### src/rtl/prog_loader_pkg.sv
// Shared types and constants for the program loader.
// LOADER_CHECKSUM_EN adds the CHK state used for the trailing checksum byte.
package loader_pkg;

    typedef enum logic [2:0] {
        S_IDLE,
        S_LEN_HI,
        S_LEN_LO,
        S_DATA,
`ifdef LOADER_CHECKSUM_EN
        S_CHK,
`endif
        S_DONE,
        S_ERR
    } state_t;

    localparam int HDR_BYTES  = 2;
    localparam int WORD_BYTES = 4;

    // A load is in flight in every state except the three resting ones.
    function automatic logic is_active(input state_t s);
        return !(s == S_IDLE || s == S_DONE || s == S_ERR);
    endfunction

endpackage

### src/rtl/prog_loader_if.sv
// Byte-stream and instruction-memory link between the boot host and prog_loader.
interface prog_loader_if #(parameter int ADDR_W = 8);
    logic              start;
    logic              rx_valid;
    logic [7:0]        rx_data;
    logic              rx_ready;
    logic              imem_we;
    logic [ADDR_W-1:0] imem_addr;
    logic [31:0]       imem_wdata;
    logic              cpu_reset;
    logic              busy;
    logic              done;
    logic              err;

    modport master (
        output start, rx_valid, rx_data,
        input  rx_ready, imem_we, imem_addr, imem_wdata, cpu_reset, busy, done, err
    );

    modport slave (
        input  start, rx_valid, rx_data,
        output rx_ready, imem_we, imem_addr, imem_wdata, cpu_reset, busy, done, err
    );
endinterface

### src/rtl/prog_loader_word_assembler.sv
// Packs accepted bytes MSB-first into 32-bit words; word_valid marks the 4th byte.
module word_assembler
    import loader_pkg::*;
(
    input  logic        clock,
    input  logic        reset,
    input  logic        clear,
    input  logic        byte_en,
    input  logic [7:0]  byte_in,
    output logic [31:0] word,
    output logic        word_valid
);
    localparam int CNT_W = $clog2(WORD_BYTES);

    logic [CNT_W-1:0] cnt;
    logic [23:0]      shreg;

    always_ff @(posedge clock) begin
        if (reset || clear) begin
            cnt   <= '0;
            shreg <= '0;
        end else if (byte_en) begin
            cnt   <= cnt + 1'b1;
            shreg <= {shreg[15:0], byte_in};
        end
    end

    // The completed word includes the byte arriving this cycle.
    assign word_valid = byte_en && (cnt == CNT_W'(WORD_BYTES - 1));
    assign word       = {shreg, byte_in};
endmodule

### src/rtl/prog_loader.sv
// Boot loader: length-prefixed byte stream -> instruction memory, holds the CPU in reset until done.
// LOADER_CHECKSUM_EN enables a trailing XOR checksum byte verified in the CHK state.
module prog_loader
    import loader_pkg::*;
#(
    parameter int ADDR_W = 8
) (
    input logic          clock,
    input logic          reset,
    prog_loader_if.slave bus
);
    localparam logic [16:0] CAPACITY = 17'(1) << ADDR_W;
`ifdef LOADER_CHECKSUM_EN
    localparam state_t FINAL = S_CHK;
`else
    localparam state_t FINAL = S_DONE;
`endif

    state_t            state, nxt;
    logic [ADDR_W-1:0] waddr;
    logic [15:0]       words_left;
    logic [7:0]        len_hi;
    logic [16:0]       len_in;
    logic              accept, asm_clear, asm_en, word_valid;
    logic [31:0]       word;
`ifdef LOADER_CHECKSUM_EN
    logic [7:0]        chk;
`endif

    assign accept    = bus.rx_valid && bus.rx_ready;
    assign asm_clear = bus.start && !is_active(state);
    assign asm_en    = accept && (state == S_DATA);
    assign len_in    = {1'b0, len_hi, bus.rx_data};

    word_assembler u_asm (
        .clock      (clock),
        .reset      (reset),
        .clear      (asm_clear),
        .byte_en    (asm_en),
        .byte_in    (bus.rx_data),
        .word       (word),
        .word_valid (word_valid)
    );

    always_comb begin
        nxt = state;
        case (state)
            S_IDLE, S_DONE, S_ERR: if (bus.start) nxt = S_LEN_HI;
            S_LEN_HI: if (accept) nxt = S_LEN_LO;
            S_LEN_LO: if (accept) begin
                if (len_in > CAPACITY)    nxt = S_ERR;
                else if (len_in == 17'd0) nxt = FINAL;
                else                      nxt = S_DATA;
            end
            S_DATA: if (word_valid && words_left == 16'd1) nxt = FINAL;
`ifdef LOADER_CHECKSUM_EN
            S_CHK: if (accept) nxt = (bus.rx_data == chk) ? S_DONE : S_ERR;
`endif
            default: nxt = S_IDLE;
        endcase
    end

    always_ff @(posedge clock) begin
        if (reset) begin
            state          <= S_IDLE;
            waddr          <= '0;
            words_left     <= '0;
            len_hi         <= '0;
`ifdef LOADER_CHECKSUM_EN
            chk            <= '0;
`endif
            bus.rx_ready   <= 1'b0;
            bus.imem_we    <= 1'b0;
            bus.imem_addr  <= '0;
            bus.imem_wdata <= '0;
            bus.cpu_reset  <= 1'b1;
            bus.busy       <= 1'b0;
            bus.done       <= 1'b0;
            bus.err        <= 1'b0;
        end else begin
            bus.imem_we <= 1'b0;
            if (asm_clear) begin
                waddr <= '0;
`ifdef LOADER_CHECKSUM_EN
                chk   <= '0;
`endif
            end
            if (state == S_LEN_HI && accept) len_hi <= bus.rx_data;
            if (state == S_LEN_LO && accept) words_left <= len_in[15:0];
`ifdef LOADER_CHECKSUM_EN
            if (accept && state != S_CHK) chk <= chk ^ bus.rx_data;
`endif
            if (word_valid) begin
                bus.imem_we    <= 1'b1;
                bus.imem_addr  <= waddr;
                bus.imem_wdata <= word;
                waddr          <= waddr + 1'b1;
                words_left     <= words_left - 16'd1;
            end
            // Status outputs follow the state being entered so they are valid in its first cycle.
            state         <= nxt;
            bus.rx_ready  <= is_active(nxt);
            bus.busy      <= is_active(nxt);
            bus.cpu_reset <= (nxt != S_DONE);
            bus.done      <= (nxt == S_DONE);
            bus.err       <= (nxt == S_ERR);
        end
    end
endmodule

### src/flat_wrapper.sv
// flat-port wrapper written by rule: the top's interface ports become plain ports
module prog_loader_flat import loader_pkg::*;
#(
    parameter int ADDR_W = 8
)
  (clock, reset, bus_start, bus_rx_valid, bus_rx_data, bus_rx_ready, bus_imem_we, bus_imem_addr, bus_imem_wdata, bus_cpu_reset, bus_busy, bus_done, bus_err);
  prog_loader_if #(.ADDR_W(ADDR_W)) bus_i ();
  input logic clock;
  input logic reset;
  input wire logic [$bits(bus_i.start)-1:0] bus_start;
  input wire logic [$bits(bus_i.rx_valid)-1:0] bus_rx_valid;
  input wire logic [$bits(bus_i.rx_data)-1:0] bus_rx_data;
  output wire logic [$bits(bus_i.rx_ready)-1:0] bus_rx_ready;
  output wire logic [$bits(bus_i.imem_we)-1:0] bus_imem_we;
  output wire logic [$bits(bus_i.imem_addr)-1:0] bus_imem_addr;
  output wire logic [$bits(bus_i.imem_wdata)-1:0] bus_imem_wdata;
  output wire logic [$bits(bus_i.cpu_reset)-1:0] bus_cpu_reset;
  output wire logic [$bits(bus_i.busy)-1:0] bus_busy;
  output wire logic [$bits(bus_i.done)-1:0] bus_done;
  output wire logic [$bits(bus_i.err)-1:0] bus_err;
  assign bus_i.start = bus_start;
  assign bus_i.rx_valid = bus_rx_valid;
  assign bus_i.rx_data = bus_rx_data;
  assign bus_rx_ready = bus_i.rx_ready;
  assign bus_imem_we = bus_i.imem_we;
  assign bus_imem_addr = bus_i.imem_addr;
  assign bus_imem_wdata = bus_i.imem_wdata;
  assign bus_cpu_reset = bus_i.cpu_reset;
  assign bus_busy = bus_i.busy;
  assign bus_done = bus_i.done;
  assign bus_err = bus_i.err;
  prog_loader #(.ADDR_W(ADDR_W)) u_core (.clock(clock), .reset(reset), .bus(bus_i));
endmodule
### config.mk
export PLATFORM = ihp-sg13g2
export DESIGN_NAME = prog_loader_flat
export DESIGN_NICKNAME = d
export VERILOG_FILES = /design/src/rtl/prog_loader_pkg.sv /design/src/rtl/prog_loader_if.sv /design/src/rtl/prog_loader_word_assembler.sv /design/src/rtl/prog_loader.sv /design/src/flat_wrapper.sv
export SDC_FILE = /design/constraint.sdc
export NUM_CORES = 1
export LEC_CHECK = 0
export ABC_CLOCK_PERIOD_IN_PS = 1900
export BUFFER_PORTS_ARGS = -buffer_cell sg13g2_buf_2
export CORE_UTILIZATION = 40
export CTS_BUF_LIST = sg13g2_buf_8
export DETAILED_ROUTE_END_ITERATION = 10
export GPL_ROUTABILITY_DRIVEN = 1
export PLACE_DENSITY = 0.68
export SLEW_MARGIN = 20
export SYNTH_ARGS = -nofsm -noshare
export SYNTH_HDL_FRONTEND = slang
export SYNTH_SLANG_ARGS = --single-unit
### constraint.sdc
create_clock -name clock -period 1.9 [get_ports clock]
set_input_delay 0.285 -clock clock [delete_from_list [all_inputs] [get_ports clock]]
set_output_delay 0.285 -clock clock [all_outputs]
set_load 0.01 [all_outputs]
==> results.md <==
- The flow ran to the end, but the final reports show violations.
- The checks that failed: fanout limit.
- The relative area change from synthesis to final layout is 18.8%.
- The final total negative setup slack is 0 ns.
- The number of buffers on the longest clock path is 2.
- For this run, the number of standard cells in the final layout without fillers is 732.
- The number of pins with negative max-slew slack in the final report came to 0.
- STA classifies the critical path endpoint as a flip-flop.
- The share of the yosys chip area belonging to registers is 0.574.
- The required time at the worst-slack endpoint is 2.01 ns.
- Setup violations remaining at the end of the flow were counted as 0.
- In this run the standard cell core region covers between 20000 and 25000 µm².
- Of the cells placed in the final design, the portion with a size suffix greater than 1 is 0.130.
- Routability-driven placement finished with a final weighted congestion of 0.482.
- The number of nets with antenna violations after routing is 0.
- The leakage power of the design is 748 nW.
- The all-layer global routing usage is 0.0677.
- After detailed routing, the number of vias per cell comes to 5.54.
- The final standard cell utilization of the core is 0.487.
- After detailed routing, the number of remaining DRC violations is 0.
- The kind of path behind the tightest hold check is input pin to flip-flop.
- Of the total synthesized cell area, the portion taken by XOR and XNOR cells is 0.00642.
- The DRC violation total after the first TritonRoute iteration is 203.
- The number of max-fanout violations in the final report came to 1.
- The most instantiated flip-flop cell in the synthesis netlist is sg13g2_dfrbpq_1.
- The cell area after layout is 10700 µm².
- The number of antenna violations at the first check in global routing came to 0.
- The power share of the combinational group is 0.029.
- The switching fraction of total power is 0.145.
- The worst hold path was traced through 2 stages.
- After detailed routing, the Metal4 layer carries 840 µm of wire.
- The share of total power dissipated in sequential elements is 0.697.
- Power comes to 4.36 mW.
- TritonCTS built the clock tree.
- The tree is rooted in a sg13g2_buf_8.
- The repair_antennas step left the layout with diodes totalling 0.
- The clock period minus worst slack is about 1.5 ns.
- By area, the combinational part of the netlist is dominated by simple AND/OR/NAND/NOR gates.
- The wire length of the first global-routing pass is 27000 µm.
- The Metal3 wirelength from detailed routing is 7170 µm.
- The switching power total is 0.630 mW.
- Clock-pin slew was measured on the worst setup and hold paths at 0.03 ns.
- STA classifies the critical path startpoint as a flip-flop.
- The via count of the routed design is 4056.
- The post-place setup slack is 0.381 ns.
- The top cell types in the final layout, fill and taps aside, are sg13g2_nand2_1, sg13g2_dfrbpq_1, sg13g2_tiehi, sg13g2_a21oi_1, sg13g2_buf_2.
- The clock net sink count is 106.
- The via count of the first global-routing pass is 4278.
- The HPWL after detailed placement is 13000 µm.
- The average instance area after synthesis is 16.8 µm².
- Of the total synthesized cell area, the portion taken by AND, OR, NAND and NOR gates is 0.241.
- The ratio of final minimum period to clock period is 0.808.
- In this run, post-CTS hold repair placed 0 buffers.
- The well tap count is 0.
- The maximum number of pins on one net before global-route repair is 17.
- Synthesis inferred 106 register bits.
- Once routing completed, OpenROAD measured the worst setup slack at 0.364 ns.
- In this run the count of I/O pins placed on the die edge is 58.
- The number of H-tree levels is 4.
- The netlist uses 35 different library cells.
- The post-synthesis mux area share is 0.0100.
- The achievable frequency is 651 MHz.
- The worst hold slack after final layout is 0.232 ns.
- The routed wire length per instance is 22.6 µm.
- The effective utilization at floorplan is 0.410.
- The largest fanout on the critical path is 8.
- The tool flagged a number of max-cap violations equal to 0.
- The areal power density over the cells is 405 nW/µm².
- The fraction of power consumed by the clock network is 0.274.
- Leaving out fill and tap cells, the most frequent cell in the layout is sg13g2_nand2_1.
- After detailed routing, the total wire length is about 17000 µm.
- By startpoint and endpoint, the worst setup path is classified as flip-flop to flip-flop.
- After clock tree synthesis, the repair step resized 0 gates.
- For this run, the number of Yosys warnings is 1.
- The post-route Metal2 wirelength is 8510 µm.
- The count of mapped cells out of synthesis is 539.
- Clock tree synthesis inserted a total of 17 buffers.
- The setup slack on the worst flop-to-flop path is 0.36 ns.
- The worst register-to-register path has a depth of 8.
- For the pin with the worst max-slew slack, the measured transition is 0.298 ns.
- The number of rows in the core area is 39.
- After synthesis the cells add up to 9040 µm².
- The count of TritonRoute iterations in the first routing pass is 4.
- The width of the die is between 150 and 200 µm.
- The worst pin sits at a relative slew slack of 0.881.
- The total congestion overflow after global routing is 0.
- The internal power of the cells totals 3.72 mW.
- Setup repair after global routing left no endpoint under its margin.
- In this run the tool buffered the top-level ports with 57 buffer cells.
- The die covers between 30000 and 40000 µm².
- The placed instances occupy a cell area of approximately 10000 µm².
- At the later pin of the worst-skew pair, clock insertion delay measures 0.23 ns.
- The number of buffers inserted by post-CTS setup repair is 0.
- Between clock sinks in the finished design, the worst skew comes to 0.00396 ns.
- For the worst setup path, the data arrival time is 1.64 ns.
- The number of hold violations in the final report came to 0.
- The post-synthesis compound-gate area fraction is 0.124.
- The die is between 150 and 200 µm tall.
- After the last flow step, the layout net total stands at 740.
- The maximum resistive drop on vdd is roughly 0.014 V.
- The instance count after placement with tap cells included is 709.
registers in the layout, summed over array words and instances (netlist names):
name	flops
u_core.bus.imem_wdata	32
u_core.u_asm.shreg	24
u_core.words_left	16
u_core.bus.imem_addr	8
u_core.len_hi	8
u_core.waddr	8
u_core.state	3
u_core.u_asm.cnt	2
u_core.bus.busy	1
u_core.bus.cpu_reset	1
u_core.bus.done	1
u_core.bus.err	1
u_core.bus.imem_we	1
layout make-up:
type                       count  area [µm²]
fill                        1302       11300
sequential                   106        5190
multi-input combinational    387        3460
timing repair buffer         102         847
tie                          106         769
clock buffer                  17         401
inverter                       8        43.5
clock inverter                 6        32.7
power groups by stage:
| stage | sequential (mW) | clock (mW) | combinational, mW |
|---|---|---|---|
| 3_5_place_dp | 3.07 | 0 | 0.124 |
| 3_3_place_gp | 3.07 | 0 | 0.122 |
| 5_1_grt | 3.03 | 1.31 | 0.145 |
| 4_1_cts | 3.04 | 1.23 | 0.125 |
| 6_report | 3.04 | 1.19 | 0.127 |
| 2_1_floorplan | 3.06 | 0 | 0.0841 |
path summary, 6_finish.rpt:
check,from,end
setup / recovery,u_core.state[0]$_SDFF_PP0_,u_core.bus.imem_wdata[31]$_SDFFE_PP0P_
hold / removal,reset,u_core.state[1]$_SDFF_PP0_
setup reg to reg,u_core.state[0]$_SDFF_PP0_,u_core.bus.imem_wdata[31]$_SDFFE_PP0P_
hold reg to reg,u_core.bus.imem_wdata[26]$_SDFFE_PP0P_,u_core.bus.imem_wdata[26]$_SDFFE_PP0P_
routing by layer:
layer,up-vias,part of all wire,track usage
Metal4,0,0.051,0.00105
Metal5,-,0,0
Metal1,2172,-,-
Metal3,95,0.43,0.103
Metal2,1789,0.52,0.174
logic make-up after synthesis:
| family | after synthesis |
|---|---|
| compound gates | 117 |
| mux | 5 |
| buf+inv | 45 |
| flops | 106 |
| other cells | 1 |
| simple gates | 261 |
| xor+xnor | 4 |
Yosys cell counts (3+ instances only):
cell type,count,share of area
sg13g2_and2_1,6,0.0060
sg13g2_nand3b_1,4,0.0056
sg13g2_dfrbpq_1,106,0.57
sg13g2_a22oi_1,7,0.0084
sg13g2_and3_1,3,0.0042
sg13g2_nor4_1,7,0.0084
sg13g2_buf_1,23,0.018
sg13g2_mux2_1,5,0.010
sg13g2_o21ai_1,9,0.0090
sg13g2_a221oi_1,8,0.013
sg13g2_xnor2_1,4,0.0064
sg13g2_nor3_2,4,0.0072
sg13g2_nor4_2,4,0.0096
sg13g2_nand2b_1,5,0.0050
sg13g2_nor2b_1,8,0.0080
sg13g2_inv_1,8,0.0048
sg13g2_a21oi_1,91,0.091
sg13g2_buf_2,8,0.0080
sg13g2_or2_1,3,0.0030
sg13g2_nand2_1,157,0.13
sg13g2_nor2_1,33,0.026
sg13g2_buf_4,4,0.0064
sg13g2_nor2_2,4,0.0048
sg13g2_nand3_1,11,0.011
critical path, stage by stage, from the launching register on:
cell and delay [ns]:
sg13g2_dfrbpq_1 0.24, sg13g2_nand3b_1 0.14, sg13g2_buf_1 0.14, sg13g2_or3_2 0.23, sg13g2_buf_1 0.16, sg13g2_buf_1 0.18, sg13g2_buf_1 0.18, sg13g2_nand2_1 0.07
sg13g2_a21oi_1 0.07
No activity file was read; power rests on OpenSTA's default activity.
